File: src/rtl/bill_change_subtractor.sv
// Bit-serial change calculator: diff = paid - bill, one bit per clock, LSB first.
// Sits downstream of the bill-total adder and feeds the change display/dispense
// logic; the controller sequences it with start and watches busy/done.
module bill_change_subtractor #(
  parameter int WIDTH = 13
) (
  input  logic             clk,
  input  logic             rst_n,
  input  logic             start,
  input  logic [WIDTH-1:0] paid,
  input  logic [WIDTH-1:0] bill,
  output logic             busy,
  output logic             done,
  output logic [WIDTH-1:0] diff,
  output logic             borrow
);

  localparam int CW = $clog2(WIDTH + 1);
  localparam logic [CW-1:0] LAST_BIT = CW'(WIDTH - 1);

  typedef enum logic [1:0] {
    IDLE  = 2'd0,
    SHIFT = 2'd1,
    DONE  = 2'd2
  } state_t;

  state_t           state;
  state_t           state_nxt;

  logic [WIDTH-1:0] paid_sr;
  logic [WIDTH-1:0] bill_sr;
  logic [WIDTH-1:0] res_sr;
  logic             br;
  logic [CW-1:0]    cnt;

  logic             a;
  logic             b;
  logic             d;
  logic             br_nxt;
  logic             last_bit;

  // One full-subtractor stage on the current LSBs.
  assign a        = paid_sr[0];
  assign b        = bill_sr[0];
  assign d        = a ^ b ^ br;
  assign br_nxt   = (~a & b) | (~(a ^ b) & br);
  assign last_bit = (cnt == LAST_BIT);

  // Status decodes straight from state, so reset clears them asynchronously.
  assign busy = (state == SHIFT);
  assign done = (state == DONE);

  // State register.
  always_ff @(posedge clk or negedge rst_n) begin
    // NOTE: sequential state uses non-blocking (<=) so every flop samples
    // pre-edge values and simulation ordering cannot change the result.
    if (!rst_n) begin
      state <= IDLE;
    end else begin
      state <= state_nxt;
    end
  end

  // Next-state logic: start only matters in IDLE; DONE lasts one cycle.
  always_comb begin
    // NOTE: default assigned first so no path leaves state_nxt unassigned,
    // which would otherwise infer a latch.
    state_nxt = state;
    unique case (state)
      IDLE:    if (start) state_nxt = SHIFT;
      SHIFT:   if (last_bit) state_nxt = DONE;
      DONE:    state_nxt = IDLE;
      default: state_nxt = IDLE;
    endcase
  end

  // Datapath: capture on the accepting edge, one bit per SHIFT edge, publish
  // diff/borrow only on the completing edge so partial results never show.
  always_ff @(posedge clk or negedge rst_n) begin
    if (!rst_n) begin
      paid_sr <= '0;
      bill_sr <= '0;
      res_sr  <= '0;
      br      <= 1'b0;
      cnt     <= '0;
      diff    <= '0;
      borrow  <= 1'b0;
    end else begin
      unique case (state)
        IDLE: begin
          if (start) begin
            paid_sr <= paid;
            bill_sr <= bill;
            br      <= 1'b0;
            cnt     <= '0;
          end
        end
        SHIFT: begin
          res_sr  <= {d, res_sr[WIDTH-1:1]};
          paid_sr <= paid_sr >> 1;
          bill_sr <= bill_sr >> 1;
          br      <= br_nxt;
          cnt     <= cnt + CW'(1);
          if (last_bit) begin
            diff   <= {d, res_sr[WIDTH-1:1]};
            borrow <= br_nxt;
          end
        end
        default: ;
      endcase
    end
  end

endmodule

File: config.mk
export PLATFORM = asap7
export DESIGN_NAME = bill_change_subtractor
export DESIGN_NICKNAME = d
export VERILOG_FILES = /design/src/rtl/bill_change_subtractor.sv
export SDC_FILE = /design/constraint.sdc
export NUM_CORES = 1
export LEC_CHECK = 0
export ABC_AREA = 1
export BUFFER_PORTS_ARGS = -buffer_cell BUFx2_ASAP7_75t_R
export CAP_MARGIN = 15
export CORE_MARGIN = 1
export CORE_UTILIZATION = 63
export CORNER = TC
export DETAILED_ROUTE_END_ITERATION = 16
export GPL_ROUTABILITY_DRIVEN = 0
export PLACE_DENSITY = 0.89
export SLEW_MARGIN = 20
export SYNTH_ARGS = -nofsm -noshare
export SYNTH_HDL_FRONTEND = slang
export SYNTH_SLANG_ARGS = --single-unit
export TNS_END_PERCENT = 50
File: constraint.sdc
# times in ps, capacitances in fF
create_clock -name clk -period 540 [get_ports clk]
set_input_delay 27 -clock clk [delete_from_list [all_inputs] [get_ports clk]]
set_output_delay 27 -clock clk [all_outputs]
set_load 2 [all_outputs]
==> results of run 1 <==
## metrics by stage
| step | hold slack, ps | worst slack [ps] | instances |
|---|---|---|---|
| 2_1_floorplan | 5.84 | 320 | 406 |
| 3_3_place_gp | 49.7 | 209 | 496 |
| 3_5_place_dp | 49.9 | 203 | 496 |
| 4_1_cts | 7.61 | 202 | 541 |
| 5_1_grt | 5.03 | 188 | 549 |
| 6_report | 8.77 | 197 | 549 |
## registers in the layout, indices dropped and copies added (netlist names)
name,flops
br,1
bill_sr,13
paid_sr,13
res_sr,12
cnt,4
diff,13
borrow,1
state,2
## power groups by stage
stage / Sequential, mW / Clock, mW / Combinational, mW
2_1_floorplan: 0.241 / 0 / 0.297
3_3_place_gp: 0.246 / 0 / 0.316
3_5_place_dp: 0.247 / 0 / 0.322
4_1_cts: 0.243 / 0.0879 / 0.327
5_1_grt: 0.246 / 0.0918 / 0.355
6_report: 0.243 / 0.0875 / 0.337
## cell type report
type / instances / area (µm²) / area share, %
tap: 64 / 1.87 / 3.17
clock buffer: 11 / 1.06 / 1.81
inverter: 74 / 3.34 / 5.67
tie: 59 / 2.58 / 4.38
clock inverter: 5 / 0.408 / 0.693
sequential: 59 / 22.4 / 38.0
multi-input combinational: 195 / 20.4 / 34.6
timing repair buffer: 82 / 6.87 / 11.7
## layer usage
| metal | wire (µm) | GRT usage [%] |
|---|---|---|
| M2 | 261 | 18.3 |
| M4 | 76 | 2.76 |
| M5 | 31 | 3.95 |
| M3 | 394 | 18.3 |
| M7 | 0 | 0 |
| M6 | 0 | 0 |
## how the worst max path moves through the flow
stage                    startpoint                endpoint  slack, ps  cells past startpoint
3_5_place_dp   state[0]$_DFFE_PN0P_    diff[11]$_DFFE_PN0P_        203                      4
3_3_place_gp   state[0]$_DFFE_PN0P_     diff[8]$_DFFE_PN0P_        209                      4
5_1_grt        state[0]$_DFFE_PN0P_  bill_sr[0]$_DFFE_PN0P_        188                      5
4_1_cts        state[0]$_DFFE_PN0P_    diff[10]$_DFFE_PN0P_        202                      4
2_1_floorplan    cnt[0]$_DFFE_PN0P_    diff[10]$_DFFE_PN0P_        320                      5
6_report       state[0]$_DFFE_PN0P_  bill_sr[0]$_DFFE_PN0P_        197                      5
## timing repair
| action | CTS | global route |
|---|---|---|
| endpoints found under the setup margin | 0 | 0 |
| hold endpoints to repair | 26 | 15 |
| hold buffers | 29 | 4 |
## kinds of logic (layout without fill, tap and decap cells)
group                      count (synthesis)  count (layout)  synth area share (%)
and+or+nand+nor                          108             108                  22.5
buffers and inverters                     93             172                  11.4
AOI/OAI and AO/OA                         85              85                  19.0
DFF                                       59              59                  46.3
adders and majority gates                  1               1                 0.423
other                                      1              59                0.0906
xor gates and xnor gates                   1               1                 0.332
## layout by cell type, fill, tap and decap left out
master,instances
BUFx2,86
INVx1,72
DFFASRHQNx1,59
TIEHIx1,59
NOR2x1,51
AOI21x1,34
NAND2x1,28
AO21x1,22
NOR3x1,13
AO21x2,10
OA21x2,7
OAI21x1,7
NOR2x2,6
OR3x1,6
OAI22x1,5
INVx3,3
BUFx12f,3
INVx4,2
INVx5,2
AND2x2,2
NAND2x2,2
BUFx10,2
XOR2x2,1
FAx1,1
BUFx16f,1
BUFx6f,1
## worst register-to-register path, stage by stage, from the launching register on
cell         delay (ps)
DFFASRHQNx1         108
NOR2x2               76
BUFx6f               64
NOR2x1               45
NOR2x1               18
AOI21x1              13
==> metrics.txt, run 1 <==
status finished clean; leak pwr 37.7 nW; Area growth syn-to-layout 21.9%; Cell variety after synth 25; flop-to-flop setup slack 197 ps; Post-synth top flop DFFASRHQNx1; synth warn 1; Worst-path clk slew 33 ps; Vias 3169; Worst Max-Slew Pin Slew 182 ps; r2r endpoint bill_sr[0]$_DFFE_PN0P_; post-DP HPWL 511 µm; # fillers 343; synth cell count leaders 72 x INVx1, 59 x DFFASRHQNx1, 51 x NOR2x1; Critical Path, Cell by Cell NOR2x2 > BUFx6f > NOR2x1 > NOR2x1 > AOI21x1; DRT Pass-1 Iters 2; Vias/cell 5.77; post-route design area 58.9 µm²; critical path's top delay family simple AND/OR/NAND/NOR gates; Worst VDD drop 2740 µV; total power 0.667 mW; synth top area cells DFFASRHQNx1 46%, NOR2x1 9.2%, AOI21x1 8.2%; TritonCTS clock tree done; Slew HR 43.1%; placed inst area 53.9 µm²; CP Data Required Time 584 ps; max-slew violations 0; ys async rst share 100%; worst flop-to-flop path startpoint state[0]$_DFFE_PN0P_; initial core utilization 64.3%; Sequential Power Share 36.4%; hold crit path type in2reg; Routed wire per std cell 1.39 µm; part of the cycle the worst path needs 63.4%; # setup viols final 0; synthesized cell area 48.3 µm²; Total Routing Usage GR 8.83%; PD cells 11300 mW/mm²; type of element capturing the critical path register; Post-route DRC 0; top-area cell type share of the netlist area 46.3%; Core ar. 75.1 µm²; hold violation count in the final report 0; IO Port Bufs 44; switching portion of total power 42.6%; total CTS buffers 9; hold endpoint paid_sr[6]$_DFFE_PN0P_; Syn Area/Cell 0.139 µm²; Crit Path Class reg2reg; Die W 10.8 µm; Util after Layout 78.4%; register bit total from synthesis 59; layout cell share with drive strength beyond 1 26.4%; H-tree Lvls 3; Hold Crit Start paid[6]; fin crit period 343 ps; top cell type by total area after synthesis DFFASRHQNx1; slowest CP cell DFFASRHQNx1; clock share of power 13.1%; aggregate global routing overflow 0; maximum fanout along the worst path 34; Final nets 510; Clock Skews 6.23 ps; largest net degree at the start of global routing 60; Reg2Reg Depth 5; Max stage delay on crit path 108 ps; clk buf depth 2; hold path cells 5; PostCTS Resize Cnt 0; die height 10.8 µm; maximum clock rate 2920 MHz; # Post-CTS Setup Buffers 0; die area 116 µm²; Total Wirelength 763 µm; CTS Root Cell BUFx2; Critical Path AT 386 ps; first-pass GRT wire length 1.28 mm; clk sinks 59; ANT cells 0; CP Launch Type register; antenna viol nets, final 0; RSZ-0062 raised after global routing no; Psw 0.284 mW; row count 32; sequential share of the synthesized area 46.3%; Syn Inst Count 348; internal power 0.383 mW; max-capacitance violation count 0; buffers plus inverters on the worst setup path 1; I/O Pins 45; vias in the first global route 3040; Final TNS setup 0 ps; Detailed Route Iter0 Violations 59; cell mode on critical path NOR2x1; combinational power share 50.4%; count leader, synth INVx1; Clk Latency, worst-skew pair 63 ps
(Power assumes the default switching activity.)
==> run 2, diff against run 1 <==
- ABC_AREA: 1 -> 0
- CORE_UTILIZATION: 63 -> 52
- PLACE_DENSITY: 0.89 -> 0.79
- clock period: 540 -> 300 ps (I/O delays scaled with it)
==> run 2 against run 1 <==
Net effect: die area grew 5.4%; routed wire length shrank 4.6%; flip-flop and latch count is the same; global-route usage shrank 1.2 points; core utilization shrank 12 points; first-iteration DRC count grew 130%; clock skew shrank 0.42 ps; combinational power grew 75%; synthesized cell count shrank 20%; clock power grew 84%; critical path type is now reg2out; highest routed layer unchanged.
==> metrics.txt, run 2 <==
top-area cell type share of the netlist area 52.6% (was 46.3%); Final TNS setup 0 ps (unchanged); most common cell after layout, fill and taps aside BUFx2 (unchanged); synthesized cell area 42.5 µm² (was 48.3 µm²); Hold WS 3.35 ps (was 8.77 ps); WP depth 4 (was 5); Vias 3009 (was 3169); total CTS buffers 9 (unchanged); FF/Latch Area 22.4 µm² (unchanged); Total Wirelength 728 µm (was 763 µm); Max stage delay on crit path 81 ps (was 108 ps); Area growth syn-to-layout 24.7% (was 21.9%); # setup viols final 0 (unchanged); Hold Buf Count CTS 35 (was 29); leak pwr 33.7 nW (was 37.7 nW); maximum clock rate 3620 MHz; PD cells 23400 mW/mm² (was 11300 mW/mm²); layout cell share with drive strength beyond 1 36.7% (was 26.4%); H-tree Lvls 3 (unchanged); Cell variety after synth 28 (was 25); first-pass GRT wire length 1.22 mm (was 1.28 mm); max-capacitance violation count 0 (unchanged); Crit Path Class reg2out (was reg2reg); Post-synth top flop DFFASRHQNx1 (unchanged); end point of the critical path busy (was bill_sr[0]$_DFFE_PN0P_); Detailed Route Iter0 Violations 136 (was 59); row count 33 (was 32); post-DP HPWL 476 µm (was 511 µm); Die W 11.0 µm (was 10.8 µm); synth top area cells DFFASRHQNx1 53%, AOI21x1 9.6%, OA211x2 6.3% (was DFFASRHQNx1 46%, NOR2x1 9.2%, AOI21x1 8.2%); Final nets 445 (was 510); dpl ws 51.7 ps (was 203 ps); hold crit path type in2reg (unchanged); top cell type by total area after synthesis DFFASRHQNx1 (unchanged); Worst-path clk slew 32 ps (was 33 ps); register bit total from synthesis 59 (unchanged); count leader, synth DFFASRHQNx1 (was INVx1); Clk Latency, worst-skew pair 62 ps (was 63 ps); Worst VDD drop 6540 µV (was 2740 µV); CP Data Required Time 285 ps (was 584 ps); Sequential Power Share 39.3% (was 36.4%); RSZ-0062 raised after global routing no (unchanged); ANT cells 0 (unchanged); worst flop-to-flop path startpoint state[0]$_DFFE_PN0P_ (unchanged); Syn Inst Count 278 (was 348); slowest CP cell DFFASRHQNx1 (unchanged); clk buf depth 2 (unchanged); die height 11.0 µm (was 10.8 µm); DRT Pass-1 Iters 4 (was 2); placed inst area 48.8 µm² (was 53.9 µm²); Slew HR 62.3% (was 43.1%); buffers plus inverters on the worst setup path 3 (was 1); ys async rst share 100% (unchanged); type of element capturing the critical path primary output (was register); die area 122 µm² (was 116 µm²); Worst Max-Slew Pin Slew 121 ps (was 182 ps); most frequent cells in the layout 91 x BUFx2, 59 x DFFASRHQNx1, 59 x TIEHIx1, 43 x INVx1, 35 x AOI21x1 (was 86 x BUFx2, 72 x INVx1, 59 x DFFASRHQNx1, 59 x TIEHIx1, 51 x NOR2x1); vias in the first global route 2782 (was 3040); part of the cycle the worst path needs 92.0%; r2r endpoint bill_sr[12]$_DFFE_PN0P_ (was bill_sr[0]$_DFFE_PN0P_); TritonCTS clock tree done (unchanged); # fillers 400 (was 343); hold violation count in the final report 0 (unchanged); Syn Area/Cell 0.153 µm² (was 0.139 µm²); crit path from state[0]$_DFFE_PN0P_ (unchanged); Core ar. 79.9 µm² (was 75.1 µm²); CTS Root Cell BUFx2 (unchanged); total power 1.24 mW (was 0.667 mW); maximum fanout along the worst path 29 (was 34); flop-to-flop setup slack 45 ps (was 197 ps); switching portion of total power 37.3% (was 42.6%); Routed wire per std cell 1.50 µm (was 1.39 µm); Post-Layout Cell Count 486 (was 549); internal power 0.777 mW (was 0.383 mW); Psw 0.462 mW (was 0.284 mW); initial core utilization 53.2% (was 64.3%); clk sinks 59 (unchanged); biggest regs bill_sr (13), diff (13), paid_sr (13) (unchanged); max-slew violations 0 (unchanged); Placed Instances 433 (was 496); synth warn 1 (unchanged); # Post-CTS Setup Buffers 0 (unchanged); clock share of power 13.0% (was 13.1%); Util after Layout 66.3% (was 78.4%); synth cell count leaders 59 x DFFASRHQNx1, 43 x INVx1, 35 x AOI21x1 (was 72 x INVx1, 59 x DFFASRHQNx1, 51 x NOR2x1); Critical Path AT 261 ps (was 386 ps); aggregate global routing overflow 0 (unchanged); sequential share of the synthesized area 52.6% (was 46.3%); critical path's top delay family buffers and inverters (was simple AND/OR/NAND/NOR gates); I/O Pins 45 (unchanged); Total Routing Usage GR 7.63% (was 8.83%); PostCTS Resize Cnt 0 (unchanged); setup slack after layout 24.0 ps (was 197 ps); Clock Skews 5.81 ps (was 6.23 ps); CP Launch Type register (unchanged); Vias/cell 6.19 (was 5.77); largest net degree at the start of global routing 33 (was 60); area of the multi-input gates 15.7 µm² (was 20.4 µm²); fin crit period 276 ps; antenna viol nets, final 0 (unchanged); Reg2Reg Depth 5 (unchanged); status finished clean (unchanged); Critical Path, Cell by Cell INVx5 > NAND2x2 > INVx3 > BUFx2 (was NOR2x2 > BUFx6f > NOR2x1 > NOR2x1 > AOI21x1); post-route design area 53.0 µm² (was 58.9 µm²); Post-route DRC 0 (unchanged); IO Port Bufs 44 (unchanged); combinational power share 47.7% (was 50.4%)
==> run 2: cell count changes after synthesis, sizes merged, moves of 13 or more <==
| cell | before | now |
|---|---|---|
| AO21 | 32 | 6 |
| NAND2 | 30 | 16 |
| OA211 | 0 | 23 |
| NOR2 | 57 | 2 |
| NOR3 | 13 | 0 |
| OR3 | 6 | 25 |
| INV | 74 | 47 |
| AND3 | 0 | 13 |
==> run 2: area by class of cell <==
class	count	area share (%)
repair buffers	88	12.5
clock buffers	13	2.48
tie cells	59	4.87
well taps	66	3.63
clock inverters	3	0.413
inverters	47	4.27
multi-input cells	151	29.6
flip-flops and latches	59	42.2
==> run 2: worst min-delay path by stage <==
stage / cells past startpoint / to / slack [ps] / start
after floorplan: 0 / bill_sr[0]$_DFFE_PN0P_ / -6 / rst_n
after global placement: 1 / diff[5]$_DFFE_PN0P_ / 38 / rst_n
after detailed placement: 1 / diff[5]$_DFFE_PN0P_ / 38 / rst_n
after CTS: 5 / bill_sr[9]$_DFFE_PN0P_ / 0.5 / bill[9]
after global routing: 5 / bill_sr[10]$_DFFE_PN0P_ / 0.2 / bill[10]
final: 5 / bill_sr[10]$_DFFE_PN0P_ / 3 / bill[10]
==> run 2: cells by family (layout without fill, tap and decap cells) <==
logic type	after synthesis	after routing	synth area share (%)
AOI/OAI and AO/OA	88	88	23.3
buffers and inverters	67	151	10.4
and+or+nand+nor	62	62	13.1
DFF	59	59	52.6
adders and majority gates	1	1	0.480
other	1	59	0.103
==> run 2: per-layer routing <==
layer | vias up | GRT usage [%] | part of all wire, % | wire length [µm]
M2 | 1664 | 16.5 | 35 | 255
M3 | 170 | 15.4 | 52 | 375
M1 | 1136 | - | - | -
M7 | - | 0 | 0 | 0
M5 | 0 | 3.07 | 4.1 | 30
M6 | 0 | 0 | 0 | 0
M4 | 39 | 2.53 | 9.2 | 67
==> run 2: power groups by stage <==
stage / Sequential (mW) / Clock, mW / Combinational, mW
CTS: 0.487 / 0.161 / 0.592
global placement: 0.493 / 0 / 0.571
global route: 0.494 / 0.169 / 0.622
finish: 0.487 / 0.161 / 0.591
detailed placement: 0.495 / 0 / 0.581
floorplan: 0.481 / 0 / 0.537
==> run 2: worst min-delay path, stage by stage <==
cell	delay, ps
BUFx2	15
BUFx2	17
INVx1	6
OA211x2	25
AOI21x1	8
==> run 3, diff against run 2 <==
- CORE_UTILIZATION: 52 -> 54
- CTS_BUF_LIST: not set -> BUFx4_ASAP7_75t_R
- PLACE_DENSITY: 0.79 -> 0.82
- TNS_END_PERCENT: 50 -> not set
==> run 3 against run 2 <==
Net effect: worst hold slack better by 5.5 ps; combinational power rose by 0.7%; flip-flop and latch count did not move; non-clock buffer count shrank 1; largest power group unchanged.
==> metrics.txt, run 3 (synthesis gave the netlist of run 2 again) <==
# setup viols final 0 (unchanged); M2 WL 270 µm (was 255 µm); CTS Root Cell BUFx4 (was BUFx2); die area 118 µm² (was 122 µm²); Final TNS setup 0 ps (unchanged); ANT cells 0 (unchanged); Post-route DRC 0 (unchanged); PostCTS Resize Cnt 0 (unchanged); slowest CP cell DFFASRHQNx1 (unchanged); maximum clock rate 3610 MHz (was 3620 MHz); CP Data Required Time 285 ps (about the same); clk buf depth 2 (unchanged); clk sinks 59 (unchanged); die height 10.9 µm (was 11.0 µm); Core ar. 76.0 µm² (was 79.9 µm²); biggest regs bill_sr (13), diff (13), paid_sr (13) (unchanged); RSZ-0062 raised after global routing no (unchanged); initial core utilization 55.9% (was 53.2%); first-pass GRT wire length 1.26 mm (was 1.22 mm); Total Routing Usage GR 8.09% (was 7.63%); Vias/cell 6.22 (was 6.19); DR WL M4 75 µm (was 67 µm); IO Port Bufs 44 (unchanged); Worst Max-Slew Pin Slew 129 ps (was 121 ps); status finished clean (unchanged); Hold Crit Start bill[8] (was bill[10]); Total Wirelength 749 µm (was 728 µm); leak pwr 33.6 nW (was 33.7 nW); layout cell share with drive strength beyond 1 36.4% (was 36.7%); CP Launch Type register (unchanged); Slew HR 59.8% (was 62.3%); total power 1.23 mW (was 1.24 mW); I/O Pins 45 (unchanged); vias in the first global route 2777 (was 2782); worst flop-to-flop path startpoint state[0]$_DFFE_PN0P_ (unchanged); Area growth syn-to-layout 24.0% (was 24.7%); part of the cycle the worst path needs 92.2% (was 92.0%); Clk Latency, worst-skew pair 61 ps (was 62 ps); hold endpoint bill_sr[8]$_DFFE_PN0P_ (was bill_sr[10]$_DFFE_PN0P_); fin crit period 277 ps (was 276 ps); DRT Pass-1 Iters 2 (was 4); hold path cells 5 (unchanged); hold violation count in the final report 0 (unchanged); most frequent cells in the layout 78 x BUFx2, 59 x DFFASRHQNx1, 59 x TIEHIx1, 43 x INVx1, 35 x AOI21x1 (was 91 x BUFx2, 59 x DFFASRHQNx1, 59 x TIEHIx1, 43 x INVx1, 35 x AOI21x1); Routed wire per std cell 1.55 µm (was 1.50 µm); largest net degree at the start of global routing 31 (was 33); Worst VDD drop 5600 µV (was 6540 µV); flop-to-flop setup slack 32 ps (was 45 ps); max-capacitance violation count 0 (unchanged); Clock Skews 4.08 ps (was 5.81 ps); antenna viol nets, final 0 (unchanged); PD cells 23400 mW/mm² (about the same); max-slew violations 0 (unchanged); Vias 2999 (was 3009); r2r endpoint bill_sr[12]$_DFFE_PN0P_ (unchanged); M3 wire length 366 µm (was 375 µm); Die W 10.9 µm (was 11.0 µm); Critical Path AT 262 ps (was 261 ps); H-tree Lvls 3 (unchanged); Critical Path, Cell by Cell INVx5 > NAND2x2 > INVx3 > BUFx2 (unchanged); type of element capturing the critical path primary output (unchanged); Detailed Route Iter0 Violations 128 (was 136); aggregate global routing overflow 0 (unchanged); Final nets 444 (was 445); total CTS buffers 9 (unchanged); Max stage delay on crit path 81 ps (about the same); Reg2Reg Depth 5 (unchanged); row count 32 (was 33); hold crit path type in2reg (unchanged); most common cell after layout, fill and taps aside BUFx2 (unchanged); TritonCTS clock tree done (unchanged); Crit Path Class reg2out (unchanged); post-DP HPWL 493 µm (was 476 µm); maximum fanout along the worst path 29 (unchanged); Worst-path clk slew 20 ps (was 32 ps)
## run 3: cell types whose count changed in the layout (fill, tap and decap cells not counted), sizes merged
cell	previous run	this run
BUF	101	98
INV	50	51
## run 3: layout make-up
| cell class | count | area [µm²] |
|---|---|---|
| Timing Repair Buffer | 87 | 6.59 |
| Sequential cell | 59 | 22.4 |
| Tie cell | 59 | 2.58 |
| Clock inverter | 4 | 0.248 |
| Tap cell | 64 | 1.87 |
| Inverter | 47 | 2.26 |
| Multi-Input combinational cell | 151 | 15.7 |
| Clock buffer | 11 | 1.12 |
| Fill cell | 387 | 23.3 |
## run 3: how the worst max path moves through the flow
stage,start,endpoint,depth (start not counted),slack [ps]
floorplan,state[0]$_DFFE_PN0P_,bill_sr[0]$_DFFE_PN0P_,8,63
global placement,state[0]$_DFFE_PN0P_,bill_sr[11]$_DFFE_PN0P_,4,50
detailed placement,state[0]$_DFFE_PN0P_,bill_sr[2]$_DFFE_PN0P_,4,47
global route,state[0]$_DFFE_PN0P_,busy,4,17
CTS,state[0]$_DFFE_PN0P_,busy,4,28
finish,state[0]$_DFFE_PN0P_,busy,4,23
## run 3: metal layers
metal | vias up | share of wire [%] | GRT usage (%)
M5 | 0 | 4.8 | 3.68
M2 | 1603 | 36 | 18.7
M1 | 1133 | - | -
M7 | - | 0 | 0
M6 | 0 | 0 | 0
M4 | 41 | 10 | 2.04
M3 | 222 | 49 | 15.5
## run 3: per-stage QoR
step                cells  hold slack (ps)  setup slack (ps)  instance area (µm²)  util (%)
global route          482             7.47              17.3                 52.7      69.3
global placement      433             38.3              49.9                 48.9      64.3
finish                482             8.81              23.3                 52.7      69.3
CTS                   481             1.65              27.5                 52.6      69.2
detailed placement    433             38.9              46.6                 48.9      64.3
floorplan             336            -6.16              62.9                 45.0         -
## run 3: report_power, final
part	internal (mW)	switching (mW)
Clock	0.0691	0.0806
Combinational	0.305	0.290
Sequential	0.401	0.0896
## run 3: worst max-delay path, delay by kind of cell (launching register included)
kind	cells	cell delay, ps
buffers and inverters	3	98
flip-flops	1	81
AND/OR/NAND/NOR	1	15
## run 3: what timing repair did
action                    4_1_cts  5_1_grt
setup buffers                   0        0
hold buffers                   33        1
hold endpoints to repair       55        5
